==> src/rtl/axi4_stream_if.sv <==
// AXI4-Stream bundle shared by packet sources and sinks.
// The master drives the payload and tvalid. The slave drives tready.
interface axi4_stream_if #(
  parameter int DATA_WIDTH = 32,
  parameter int USER_WIDTH = 1,
  parameter int DEST_WIDTH = 1,
  parameter int ID_WIDTH   = 1
);
  logic                    tvalid;
  logic                    tready;
  logic [DATA_WIDTH-1:0]   tdata;
  logic [DATA_WIDTH/8-1:0] tstrb;
  logic [DATA_WIDTH/8-1:0] tkeep;
  logic                    tlast;
  logic [USER_WIDTH-1:0]   tuser;
  logic [DEST_WIDTH-1:0]   tdest;
  logic [ID_WIDTH-1:0]     tid;

  modport master (
    output tvalid, tdata, tstrb, tkeep, tlast, tuser, tdest, tid,
    input  tready
  );

  modport slave (
    input  tvalid, tdata, tstrb, tkeep, tlast, tuser, tdest, tid,
    output tready
  );
endinterface

==> src/rtl/axi4_stream_pkt_gen.sv <==
// Bursts of fixed-length AXI4-Stream packets with payload {packet index, word index},
// programmed per burst and never truncated by backpressure or stop.
//
// state   | meaning
// --------+-----------------------------------------------------------
// ST_IDLE | no burst; waits for start_i and latches the burst setup
// ST_SEND | tvalid high; words advance on each handshake
// ST_GAP  | tvalid low for gap_q cycles between packets
module axi4_stream_pkt_gen #(
  parameter int DATA_WIDTH = 32,
  parameter int USER_WIDTH = 1,
  parameter int DEST_WIDTH = 1,
  parameter int ID_WIDTH   = 1,
  parameter int LEN_WIDTH  = 8,
  parameter int GAP_WIDTH  = 8,
  parameter int CNT_WIDTH  = 16
) (
  input  logic                  clk_i,
  input  logic                  rst_i,
  input  logic                  start_i,
  input  logic                  stop_i,
  input  logic [LEN_WIDTH-1:0]  pkt_len_i,
  input  logic [GAP_WIDTH-1:0]  gap_i,
  input  logic [CNT_WIDTH-1:0]  pkt_amount_i,
  input  logic [DEST_WIDTH-1:0] dest_i,
  input  logic [ID_WIDTH-1:0]   id_i,
  output logic                  busy_o,
  output logic                  done_o,
  output logic [CNT_WIDTH-1:0]  pkts_sent_o,
  axi4_stream_if.master         pkt_o
);

  localparam int PW = CNT_WIDTH + LEN_WIDTH;
  localparam int MW = (PW > DATA_WIDTH) ? PW : DATA_WIDTH;

  typedef enum logic [1:0] {
    ST_IDLE = 2'd0,
    ST_SEND = 2'd1,
    ST_GAP  = 2'd2
  } state_t;

  state_t                state_q, state_d;
  logic [LEN_WIDTH-1:0]  len_q;
  logic [GAP_WIDTH-1:0]  gap_q;
  logic [CNT_WIDTH-1:0]  amt_q;
  logic [DEST_WIDTH-1:0] dest_q;
  logic [ID_WIDTH-1:0]   id_q;
  logic [LEN_WIDTH-1:0]  word_idx_q;
  logic [CNT_WIDTH-1:0]  pkt_idx_q;
  logic [GAP_WIDTH-1:0]  gap_cnt_q;
  logic [CNT_WIDTH-1:0]  pkts_sent_q;
  logic                  stop_seen_q;
  logic                  done_q;

  logic                  send;
  logic                  hs;
  logic                  last_word;
  logic                  burst_end;
  logic                  finish;
  logic [CNT_WIDTH-1:0]  pkt_idx_inc;
  logic [MW-1:0]         payload_w;

  assign send        = (state_q == ST_SEND);
  assign hs          = send && pkt_o.tready;
  assign last_word   = (word_idx_q == len_q);
  assign pkt_idx_inc = pkt_idx_q + CNT_WIDTH'(1);

  // A stop arriving on the tlast cycle itself also ends the burst.
  assign burst_end = stop_seen_q || stop_i ||
                     ((amt_q != '0) && (pkt_idx_inc == amt_q));

  always_ff @(posedge clk_i) begin
    if (rst_i) begin
      state_q <= ST_IDLE;
    end else begin
      state_q <= state_d;
    end
  end

  always_comb begin
    state_d = state_q;
    finish  = 1'b0;
    case (state_q)
      ST_IDLE: begin
        if (start_i) begin
          state_d = ST_SEND;
        end
      end
      ST_SEND: begin
        if (hs && last_word) begin
          if (burst_end) begin
            state_d = ST_IDLE;
            finish  = 1'b1;
          end else if (gap_q != '0) begin
            state_d = ST_GAP;
          end
        end
      end
      ST_GAP: begin
        if (stop_i) begin
          state_d = ST_IDLE;
          finish  = 1'b1;
        end else if (gap_cnt_q == GAP_WIDTH'(1)) begin
          state_d = ST_SEND;
        end
      end
      default: begin
        state_d = ST_IDLE;
      end
    endcase
  end

  always_ff @(posedge clk_i) begin
    if (rst_i) begin
      len_q       <= '0;
      gap_q       <= '0;
      amt_q       <= '0;
      dest_q      <= '0;
      id_q        <= '0;
      word_idx_q  <= '0;
      pkt_idx_q   <= '0;
      gap_cnt_q   <= '0;
      pkts_sent_q <= '0;
      stop_seen_q <= 1'b0;
      done_q      <= 1'b0;
    end else begin
      done_q <= finish;
      case (state_q)
        ST_IDLE: begin
          if (start_i) begin
            len_q       <= pkt_len_i;
            gap_q       <= gap_i;
            amt_q       <= pkt_amount_i;
            dest_q      <= dest_i;
            id_q        <= id_i;
            word_idx_q  <= '0;
            pkt_idx_q   <= '0;
            stop_seen_q <= 1'b0;
          end
        end
        ST_SEND: begin
          if (stop_i) begin
            stop_seen_q <= 1'b1;
          end
          if (hs) begin
            if (last_word) begin
              word_idx_q  <= '0;
              pkt_idx_q   <= pkt_idx_inc;
              pkts_sent_q <= pkts_sent_q + CNT_WIDTH'(1);
              gap_cnt_q   <= gap_q;
            end else begin
              word_idx_q <= word_idx_q + LEN_WIDTH'(1);
            end
          end
        end
        ST_GAP: begin
          gap_cnt_q <= gap_cnt_q - GAP_WIDTH'(1);
        end
        default: begin
        end
      endcase
    end
  end

  // Payload is gated by tvalid so everything reads zero outside SEND.
  assign payload_w = MW'({pkt_idx_q, word_idx_q});

  always_comb begin
    pkt_o.tuser    = '0;
    pkt_o.tuser[0] = send && (word_idx_q == '0);
  end

  assign pkt_o.tvalid = send;
  assign pkt_o.tdata  = send ? payload_w[DATA_WIDTH-1:0] : '0;
  assign pkt_o.tstrb  = send ? '1 : '0;
  assign pkt_o.tkeep  = send ? '1 : '0;
  assign pkt_o.tlast  = send && last_word;
  assign pkt_o.tdest  = send ? dest_q : '0;
  assign pkt_o.tid    = send ? id_q : '0;

  assign busy_o      = (state_q != ST_IDLE);
  assign done_o      = done_q;
  assign pkts_sent_o = pkts_sent_q;

endmodule
==> src/flat_wrapper.sv <==
// flat-port wrapper written by rule: the top's interface ports become plain ports
module axi4_stream_pkt_gen_flat 
#(
  parameter int DATA_WIDTH = 32,
  parameter int USER_WIDTH = 1,
  parameter int DEST_WIDTH = 1,
  parameter int ID_WIDTH   = 1,
  parameter int LEN_WIDTH  = 8,
  parameter int GAP_WIDTH  = 8,
  parameter int CNT_WIDTH  = 16
)
  (clk_i, rst_i, start_i, stop_i, pkt_len_i, gap_i, pkt_amount_i, dest_i, id_i, busy_o, done_o, pkts_sent_o, pkt_o_tvalid, pkt_o_tdata, pkt_o_tstrb, pkt_o_tkeep, pkt_o_tlast, pkt_o_tuser, pkt_o_tdest, pkt_o_tid, pkt_o_tready);
  axi4_stream_if #(.DATA_WIDTH(DATA_WIDTH), .USER_WIDTH(USER_WIDTH), .DEST_WIDTH(DEST_WIDTH), .ID_WIDTH(ID_WIDTH)) pkt_o_i ();
  input  logic clk_i;
  input  logic rst_i;
  input  logic start_i;
  input  logic stop_i;
  input  logic [LEN_WIDTH-1:0] pkt_len_i;
  input  logic [GAP_WIDTH-1:0] gap_i;
  input  logic [CNT_WIDTH-1:0] pkt_amount_i;
  input  logic [DEST_WIDTH-1:0] dest_i;
  input  logic [ID_WIDTH-1:0] id_i;
  output logic busy_o;
  output logic done_o;
  output logic [CNT_WIDTH-1:0] pkts_sent_o;
  output wire logic [$bits(pkt_o_i.tvalid)-1:0] pkt_o_tvalid;
  output wire logic [$bits(pkt_o_i.tdata)-1:0] pkt_o_tdata;
  output wire logic [$bits(pkt_o_i.tstrb)-1:0] pkt_o_tstrb;
  output wire logic [$bits(pkt_o_i.tkeep)-1:0] pkt_o_tkeep;
  output wire logic [$bits(pkt_o_i.tlast)-1:0] pkt_o_tlast;
  output wire logic [$bits(pkt_o_i.tuser)-1:0] pkt_o_tuser;
  output wire logic [$bits(pkt_o_i.tdest)-1:0] pkt_o_tdest;
  output wire logic [$bits(pkt_o_i.tid)-1:0] pkt_o_tid;
  input wire logic [$bits(pkt_o_i.tready)-1:0] pkt_o_tready;
  assign pkt_o_tvalid = pkt_o_i.tvalid;
  assign pkt_o_tdata = pkt_o_i.tdata;
  assign pkt_o_tstrb = pkt_o_i.tstrb;
  assign pkt_o_tkeep = pkt_o_i.tkeep;
  assign pkt_o_tlast = pkt_o_i.tlast;
  assign pkt_o_tuser = pkt_o_i.tuser;
  assign pkt_o_tdest = pkt_o_i.tdest;
  assign pkt_o_tid = pkt_o_i.tid;
  assign pkt_o_i.tready = pkt_o_tready;
  axi4_stream_pkt_gen #(.DATA_WIDTH(DATA_WIDTH), .USER_WIDTH(USER_WIDTH), .DEST_WIDTH(DEST_WIDTH), .ID_WIDTH(ID_WIDTH), .LEN_WIDTH(LEN_WIDTH), .GAP_WIDTH(GAP_WIDTH), .CNT_WIDTH(CNT_WIDTH)) u_core (.clk_i(clk_i), .rst_i(rst_i), .start_i(start_i), .stop_i(stop_i), .pkt_len_i(pkt_len_i), .gap_i(gap_i), .pkt_amount_i(pkt_amount_i), .dest_i(dest_i), .id_i(id_i), .busy_o(busy_o), .done_o(done_o), .pkts_sent_o(pkts_sent_o), .pkt_o(pkt_o_i));
endmodule
==> config.mk <==
export PLATFORM = ihp-sg13g2
export DESIGN_NAME = axi4_stream_pkt_gen_flat
export DESIGN_NICKNAME = d
export VERILOG_FILES = /design/src/rtl/axi4_stream_if.sv /design/src/rtl/axi4_stream_pkt_gen.sv /design/src/flat_wrapper.sv
export SDC_FILE = /design/constraint.sdc
export NUM_CORES = 1
export LEC_CHECK = 0
export ABC_AREA = 1
export BUFFER_PORTS_ARGS = -buffer_cell sg13g2_buf_2
export CAP_MARGIN = 20
export CELL_PAD_IN_SITES_DETAIL_PLACEMENT = 0
export CELL_PAD_IN_SITES_GLOBAL_PLACEMENT = 1
export CORE_MARGIN = 35
export CORE_UTILIZATION = 45
export CTS_BUF_LIST = sg13g2_buf_4 sg13g2_buf_8 sg13g2_buf_16
export DETAILED_ROUTE_END_ITERATION = 7
export GPL_ROUTABILITY_DRIVEN = 0
export PLACE_DENSITY = 0.86
export SLEW_MARGIN = 20
export SYNTH_ARGS = -nofsm -noshare
export SYNTH_HDL_FRONTEND = slang
export SYNTH_SLANG_ARGS = --single-unit
export TNS_END_PERCENT = 50
==> constraint.sdc <==
create_clock -name clk_i -period 4.35 [get_ports clk_i]
set_input_delay 0.435 -clock clk_i [delete_from_list [all_inputs] [get_ports clk_i]]
set_output_delay 0.435 -clock clk_i [all_outputs]
set_load 0.005 [all_outputs]
Word level (Yosys, flattened, before mapping). Index checks and enable logic that the tools add are counted.

Flip-flop bits (word level): 86. Memory bits (writable): 0. Bits in latches: 0. Bits of input ports: 39. Word-level logic and storage cells: 78. Output and inout bits: 63. ROM bits: 0. Memories: 0.

Div/mod/pow operators: 0. $lt $le $gt $ge: 0. Add/sub/neg operators: 4. Shift-type cells: 0. Bitwise gates (word level): 0. Multiplexer cells: 29. Eq/ne operators: 12. Reductions and logical operators: 21. $mul: 0.

Operator list (count): $mux W16 (3); $mux W8 (5); $add A16 B1 Y16 const B (2); $pmux W16 S2 (1); $pmux W8 S2 (2); $mux W24 (1); $eq A16 B16 Y1 (1); $reduce_bool A16 Y1 (1); $mux W2 (6); $reduce_and A3 Y1 (4); $ne A2 B2 Y1 const B (5); $add A8 B1 Y8 const B (1); $eq A8 B1 Y1 const B (1); $eq A8 B8 Y1 (1); $logic_not A8 Y1 (1); $reduce_and A4 Y1 (2); $reduce_bool A8 Y1 (1); $sub A8 B1 Y8 const B (1); $mux W1 (7); $pmux W2 S3 (1); $reduce_bool A2 Y1 (3); $logic_and A1 B1 Y1 (5); $mux W4 (1); $pmux W1 S2 (2); 7 further kinds (8).

Logic depth before layout (Yosys ltp). Gate-level depths: netlist of the first run.

Depth in word-level cells: 7. Mapped depth: 18. Mapped depth without buffers: 16.

Least setup slack after synthesis of the first run. Ideal clock, no wire load.

Path type: register to register. From: reg u_core.pkt_idx_q[0]. To: reg u_core.state_q[0]. Data arrival time: 1.695 ns. Clock period less this slack: 1.813 ns. Path slack: 2.537 ns. Required time: 4.232 ns. Stages on the path, launching flop included: 18. Library setup time: 0.118 ns. Path buffers: 2. Path through: dfrbpq_1 buf_16 nand2_2 nor3_2 nand4_1 nor3_2 nand3_1 buf_4 nor3_2 nand3_1 nand2_1 nand2_1 a21oi_2 nand3_1 nand4_1 nand2_2 nor2b_2 nor2b_2.

Longest elaborated chain between the ends: 7. Elaborated cells between the ends (all ways): 9. Classes of those cells: 1 x add/sub; 2 x eq/ne; 3 x mux; 3 x reduce/logical.

RTL lines: from (decl) (line axi4_stream_pkt_gen.sv:49) `logic [CNT_WIDTH-1:0] pkt_idx_q;`; from (signal assigned) (line axi4_stream_pkt_gen.sv:148) `pkt_idx_q <= pkt_idx_inc;`; $add A16 B1 Y16 (*) (line axi4_stream_pkt_gen.sv:66) `assign pkt_idx_inc = pkt_idx_q + CNT_WIDTH'(1);`; $eq A16 B16 Y1 (*) (line axi4_stream_pkt_gen.sv:70) `((amt_q != '0) && (pkt_idx_inc == amt_q));`; $logic_and A1 B1 Y1 (*) (line axi4_stream_pkt_gen.sv:70); $logic_or A1 B1 Y1 (*) (line axi4_stream_pkt_gen.sv:69) `assign burst_end = stop_seen_q || stop_i ||`; $mux W2 (line axi4_stream_pkt_gen.sv:91) `if (burst_end) begin`; $mux W2 (line axi4_stream_pkt_gen.sv:90) `if (hs && last_word) begin`; $pmux W2 S3 (line axi4_stream_pkt_gen.sv:83) `case (state_q)`; to (signal assigned) (line axi4_stream_pkt_gen.sv:76) `state_q <= state_d;`; to (decl) (line axi4_stream_pkt_gen.sv:42) `state_t state_q, state_d;`.

Mark *: on every way between the ends. The rest lies on a longest branch, timed or not. The select of a mux whose other input is x is not followed. A chain may end at the register's enable or synchronous reset.

Worst setup path after layout of the first run. Ends and elaborated chain as after synthesis.

==> results of run 1 <==
==> how the worst min path moves through the flow <==
stage / startpoint / end / slack, ps / cells past startpoint
CTS: u_core.dest_q / u_core.dest_q / 300 / 2
global route: u_core.id_q / u_core.id_q / 310 / 2
global placement: u_core.id_q / u_core.id_q / 280 / 2
floorplan: u_core.dest_q / u_core.dest_q / 270 / 2
detailed placement: u_core.dest_q / u_core.dest_q / 290 / 2
finish: u_core.dest_q / u_core.dest_q / 290 / 2
==> cell usage after synthesis (3+ instances only) <==
library cell,instances
a21oi_1,72
nand2_2,5
a22oi_1,5
o21ai_1,54
nand2b_1,3
nand3_1,21
nand4_1,8
nor4_1,8
xnor2_1,19
buf_1,40
xor2_1,9
nand2_1,66
dfrbpq_1,86
nor2_1,71
nor3_2,9
nor2b_1,8
nor3_1,28
inv_1,96
==> kinds of logic after synthesis <==
kind of cell           count (synthesis)  share of synthesized area [%]
XOR/XNOR                              28                           4.62
AO/OA/AOI/OAI                        136                           14.4
flip-flops                            86                           47.9
AND/OR/NAND/NOR                      233                           22.6
other                                  2                          0.165
buffers and inverters                140                           10.3
==> per-layer routing <==
layer   track usage [%]  vias to the layer above  part of all wire, %
Metal1                -                     2389                    -
Metal2             14.4                     1884                   56
Metal3             9.06                       76                   43
Metal4          0.00972                        0                  1.8
Metal5                0                        -                    0
==> worst register-to-register path, stage by stage (launching register included) <==
cell	delay, ps
dfrbpq_1	260
nand2_2	90
nor3_2	130
nand4_1	230
nor3_2	180
nand3_1	250
nor3_2	130
nand3_1	190
nand2_1	90
nand2_1	70
a21oi_2	70
nand3_1	150
nand4_1	90
nand2_2	60
nor2b_2	60
nor2b_2	30
==> area by class of cell <==
cell class,instances,share of cell area [%]
Clock buffer,17,6.83
Timing Repair Buffer,127,9.94
Multi-Input combinational cell,397,33.4
Tie cell,94,6.22
Sequential cell,86,38.4
Inverter,96,4.76
Clock inverter,10,0.496
==> power by group through the flow <==
stage	logic, uW	clock network, uW	registers [uW]
after floorplan	372	0	1290
after global placement	514	0	1300
after detailed placement	528	0	1310
after CTS	531	826	1300
after global routing	603	856	1310
final	530	810	1300
==> state kept, by name, summed over array words and instances, names as in the netlist <==
signal,count
u_core.state_q,2
u_core.stop_seen_q,1
u_core.amt_q,16
u_core.dest_q,1
u_core.pkts_sent_o,16
u_core.word_idx_q,8
u_core.id_q,1
u_core.done_o,1
u_core.len_q,8
u_core.gap_q,8
u_core.gap_cnt_q,8
u_core.pkt_idx_q,16
==> per-stage QoR <==
stage	std cells	setup slack, ps	total power [uW]
CTS	827	2150	2650
floorplan	717	2540	1660
detailed placement	800	2160	1830
finish	827	2160	2640
global placement	800	2260	1820
global route	827	1920	2770
==> results.toml, run 1 <==
[setup_path]
start_kind = "flip-flop"
reg2reg_to = "u_core.state_q[0]"
cp_slowest_cell = "dfrbpq_1"
critPathKind = "flip-flop to flip-flop"
max_stage_delay_ps = 260
crit_chain = "nand2_2, nor3_2, nand4_1, nor3_2, nand3_1, nor3_2, nand3_1, nand2_1, nand2_1, a21oi_2, nand3_1, nand4_1, nand2_2, nor2b_2, nor2b_2"
critPathCapture = "u_core.state_q[0]"
cp.arrival_ps = 2370
required_ps = 4530
crit_path_end_kind = "flip-flop"
cp_top_family = "simple AND/OR/NAND/NOR gates"
rrSetupSlack_ps = 2160
path_buf_inv = 0
r2r_cells = 15
path_depth = 15
crit_start = "u_core.pkt_idx_q[0]"
r2r-start = "u_core.pkt_idx_q[0]"
cp_max_fo = 7

[routing]
drtAntennaViolNets = 0
drt-total-wl_um = 19000
drt-metal2-wl_um = 10600
num_vias = 4349
first_pass_iters = 4
viasPerCell = 5.26
drt_iter0_drc = 230
drc_errors = 0
metal3WireLength_um = 8110
wl_metal4_um = 343
wl_per_cell_um = 23.0

[power_and_ir_drop]
power_frac_comb_pct = 20.1
switchingPower_uw = 651
switching_share_pct = 24.7
clkPwrFrac_pct = 30.7
intPower_uw = 1980
total_leakage_power_uw = 0.548
cellPowerDensity_mw_per_mm2 = 240
seqPwrFrac_pct = 49.2
vdd_drop_max_uv = 2340

[logic_synthesis]
synth_area_sq_mm = 0.00879
yosys.area.top_type_share_pct = 47.9
yosysWarnings = 1
synth_ff_type = "dfrbpq_1"
syn_area_per_cell_sq_um = 14.1
seq_area_frac_synth_pct = 47.9
yosysTopAreaCell = "dfrbpq_1"
synth-seq-cells = 86
synth_cells = 625
ys_types = 31
synth.area.top_cells = "dfrbpq_1, a21oi_1, inv_1"

[global_route]
grt_max_degree = 17
antenna_found_initial = 0
first_global_vias = 4422
grt_remaining_overflow = 0
grtUsageTotal_pct = 5.73
grt_pass1_wl_um = 29200

[status]
violations = "max-fanout violations"
status = "finished with violations"

[floorplan]
num_rows = 36
io_pins = 102
nWellTaps = 0
fp.dieW_um = 210
die_height_um = 210
core_area_sq_mm = 0.0190
die_area_sq_mm = 0.0440
initial_utilization_pct = 46.3

[sta]
min_period_over_period_pct = 50.3
drv_fanout = 1
finalSetupViolations = 0
rsz0062_at_grt = "no"
max_freq_mhz = 457
slew-limit-headroom_pct = 80.8
hold_ws_ps = 295
slew_violations = 0
setup_tns_ps = 0
hold_viol_final = 0
skew_ps = 4.75
min_period_ps = 2190
worst_pin_slew_ps = 483

[finish]
antenna_cells = 0
final_core_util_pct = 57.7
final_common_cell = "inv_1"
layout_common_cells = "inv_1, buf_2, dfrbpq_1, tiehi, a21oi_1"
seq_area_sq_mm = 0.00421
nNetsFinal = 858
multi_input_area_sq_mm = 0.00366
layout-drive-gt1-share_pct = 15.4
areaGrowthSynthToFinish_pct = 24.8
finish.instance_area_sq_mm = 0.0110
nFillCells = 1091

[cts]
cts_htree_levels = 4
cts_made_buffers = 17
postCtsResizedCells = 0
cts_buffer_depth = 2
cts_tree = "built"
clock-sinks = 86
insertion_delay_ps = 290
postCtsHoldBufs = 0
clk_pin_slew_ps = 30
clockRootBuffer = "buf_8"
postCtsSetupBuffers = 0

[place]
dpl.hpwl_um = 15800
placed_cell_area_sq_mm = 0.0102
port_buffers = 93

[hold_path]
hold_path_class = "flip-flop to flip-flop"

[flow_run]
max_cap_violations = 0
Note: power is estimated with default switching activity, not from simulation.
==> run 2: changes to the inputs <==
--- a/config.mk
+++ b/config.mk
@@ -11,11 +11,11 @@
 export CELL_PAD_IN_SITES_DETAIL_PLACEMENT = 0
 export CELL_PAD_IN_SITES_GLOBAL_PLACEMENT = 1
 export CORE_MARGIN = 35
-export CORE_UTILIZATION = 45
+export CORE_UTILIZATION = 39
 export CTS_BUF_LIST = sg13g2_buf_4 sg13g2_buf_8 sg13g2_buf_16
 export DETAILED_ROUTE_END_ITERATION = 7
 export GPL_ROUTABILITY_DRIVEN = 0
-export PLACE_DENSITY = 0.86
+export PLACE_DENSITY = 0.79
 export SLEW_MARGIN = 20
 export SYNTH_ARGS = -nofsm -noshare
 export SYNTH_HDL_FRONTEND = slang
==> constraint.sdc (replaced) <==
create_clock -name clk_i -period 1.9 [get_ports clk_i]
set_input_delay 0.19 -clock clk_i [delete_from_list [all_inputs] [get_ports clk_i]]
set_output_delay 0.19 -clock clk_i [all_outputs]
set_load 0.005 [all_outputs]
==> results.toml, run 2 (synthesis gave the netlist of run 1 again) <==
[sta]
drv_fanout = 1
slew_violations = 0
finalSetupViolations = 0
rsz0062_at_grt = "yes"
hold_viol_final = 0
min_period_ps = 1890
worst_pin_slew_ps = 298
hold_ws_ps = 90.0
setup_tns_ps = 0
skew_ps = 3.31
max_freq_mhz = 530
min_period_over_period_pct = 99.3
slew-limit-headroom_pct = 88.1

[power_and_ir_drop]
total_leakage_power_uw = 0.677
vdd_drop_max_uv = 6030
cellPowerDensity_mw_per_mm2 = 533

[routing]
drt_iter0_drc = 221
drc_errors = 0
drtAntennaViolNets = 0
drt-total-wl_um = 20300
viasPerCell = 5.21
wl_per_cell_um = 23.3
num_vias = 4539
first_pass_iters = 4

[finish]
fin_cells = 872
layout-drive-gt1-share_pct = 17.5
final_core_util_pct = 53.0
layout_common_cells = "inv_1, buf_2, tiehi"
areaGrowthSynthToFinish_pct = 29.7
antenna_cells = 0
nFillCells = 1292
nNetsFinal = 903
final_common_cell = "inv_1"

[cts]
clock-sinks = 86
cts_tree = "built"
cts_made_buffers = 17
clockRootBuffer = "buf_8"
postCtsHoldBufs = 0
clk_pin_slew_ps = 30
insertion_delay_ps = 300
cts_htree_levels = 4
cts_buffer_depth = 2

[global_route]
grt_max_degree = 17
grt_pass1_wl_um = 29800
grtUsageTotal_pct = 5.43
first_global_vias = 4442
grt_remaining_overflow = 0
antenna_found_initial = 0

[setup_path]
cp_slowest_cell = "dfrbpq_2"
r2r-start = "u_core.word_idx_q[5]"
cp.arrival_ps = 2050
start_kind = "flip-flop"
crit_chain = "xor2_1, nor4_2, nand2_2, nor3_2, nand2_2, buf_1, buf_1, buf_1, buf_1, buf_1, buf_1, buf_1, buf_1, buf_1, buf_1, buf_1, buf_1, nor2_2, nor2_1, nor3_1"
crit_start = "u_core.word_idx_q[5]"
max_stage_delay_ps = 200
required_ps = 2070
critPathKind = "flip-flop to flip-flop"
critPathMostFrequentCell = "buf_1"
cp_max_fo = 4
crit_path_end_kind = "flip-flop"

[floorplan]
nWellTaps = 0
die_height_um = 220
initial_utilization_pct = 40.9
core_area_sq_mm = 0.0215
io_pins = 102
die_area_sq_mm = 0.0485
fp.dieW_um = 220
num_rows = 38

[place]
dpl.hpwl_um = 16300
placedCellCount = 813
port_buffers = 93

[flow_run]
max_cap_violations = 0

[hold_path]
hold_start = "rst_i"
hold_path_class = "input pin to flip-flop"

[status]
status = "finished with violations"
violations = "max-fanout violations"
run 2: cell types whose count changed in the layout (fill, tap and decap cells not counted), moves of 2 or more:
cell / change
dfrbpq_2: +6
inv_2: +2
nand2_2: +5
nor3_2: +3
buf_1: +40
nor3_1: -3
inv_1: -2
nor2_1: -3
buf_2: +4
dfrbpq_1: -6
nor2_2: +3
nor4_2: +2
nand2_1: -5
nor4_1: -2
run 2: layout make-up:
class	instances	area (sq um)	area share [%]
tie	94	682	5.98
clock inverter	10	54.4	0.477
clock buffer	17	749	6.57
sequential	86	4220	37.1
inverter	96	526	4.62
timing repair buffer	172	1430	12.6
multi-input combinational	397	3730	32.7
run 2: per-stage QoR:
step	total power [uW]	setup slack, ps	cell area (sq um)
final	6080	13.7	11400
after global routing	6370	-171	11400
after CTS	6110	2.27	11100
after detailed placement	4220	-2.12	10300
after global placement	4190	81.0	10300
after floorplan	3800	86.9	9460
run 2: metal layers:
| layer | up-vias | wire (um) | track usage, % | share of wire, % |
|---|---|---|---|---|
| Metal4 | 0 | 394 | 0 | 1.9 |
| Metal2 | 1991 | 10700 | 12.9 | 53 |
| Metal3 | 77 | 9150 | 9.19 | 45 |
| Metal5 | - | 0 | 0 | 0 |
| Metal1 | 2471 | - | - | - |
run 2: power by group:
part | internal, uW | switching (uW) | total (uW)
clock network | 1280 | 592 | 1870
registers | 2840 | 123 | 2970
logic | 444 | 803 | 1250
total | 4560 | 1520 | 6080
run 2: worst max-delay path, delay by kind of cell (launching register included):
kind / cells / cell delay [ps]
buffers and inverters: 12 / 830
AND/OR/NAND/NOR: 7 / 630
flip-flops: 1 / 200
XOR/XNOR: 1 / 110
run 2: final timing paths:
path,endpoint,slack [ps],depth (start not counted)
min,u_core.pkts_sent_o[15],90,2
max,u_core.pkts_sent_o[2],10,20
max reg2reg,u_core.pkts_sent_o[2],10,20
min reg2reg,u_core.dest_q,290,2
run 2: timing repair:
action	CTS	global route
pin swaps	2	18
setup endpoints to repair	2	13
gates cloned	0	0
resized for setup	1	22
endpoints found under the hold margin	0	0
setup buffers	1	31
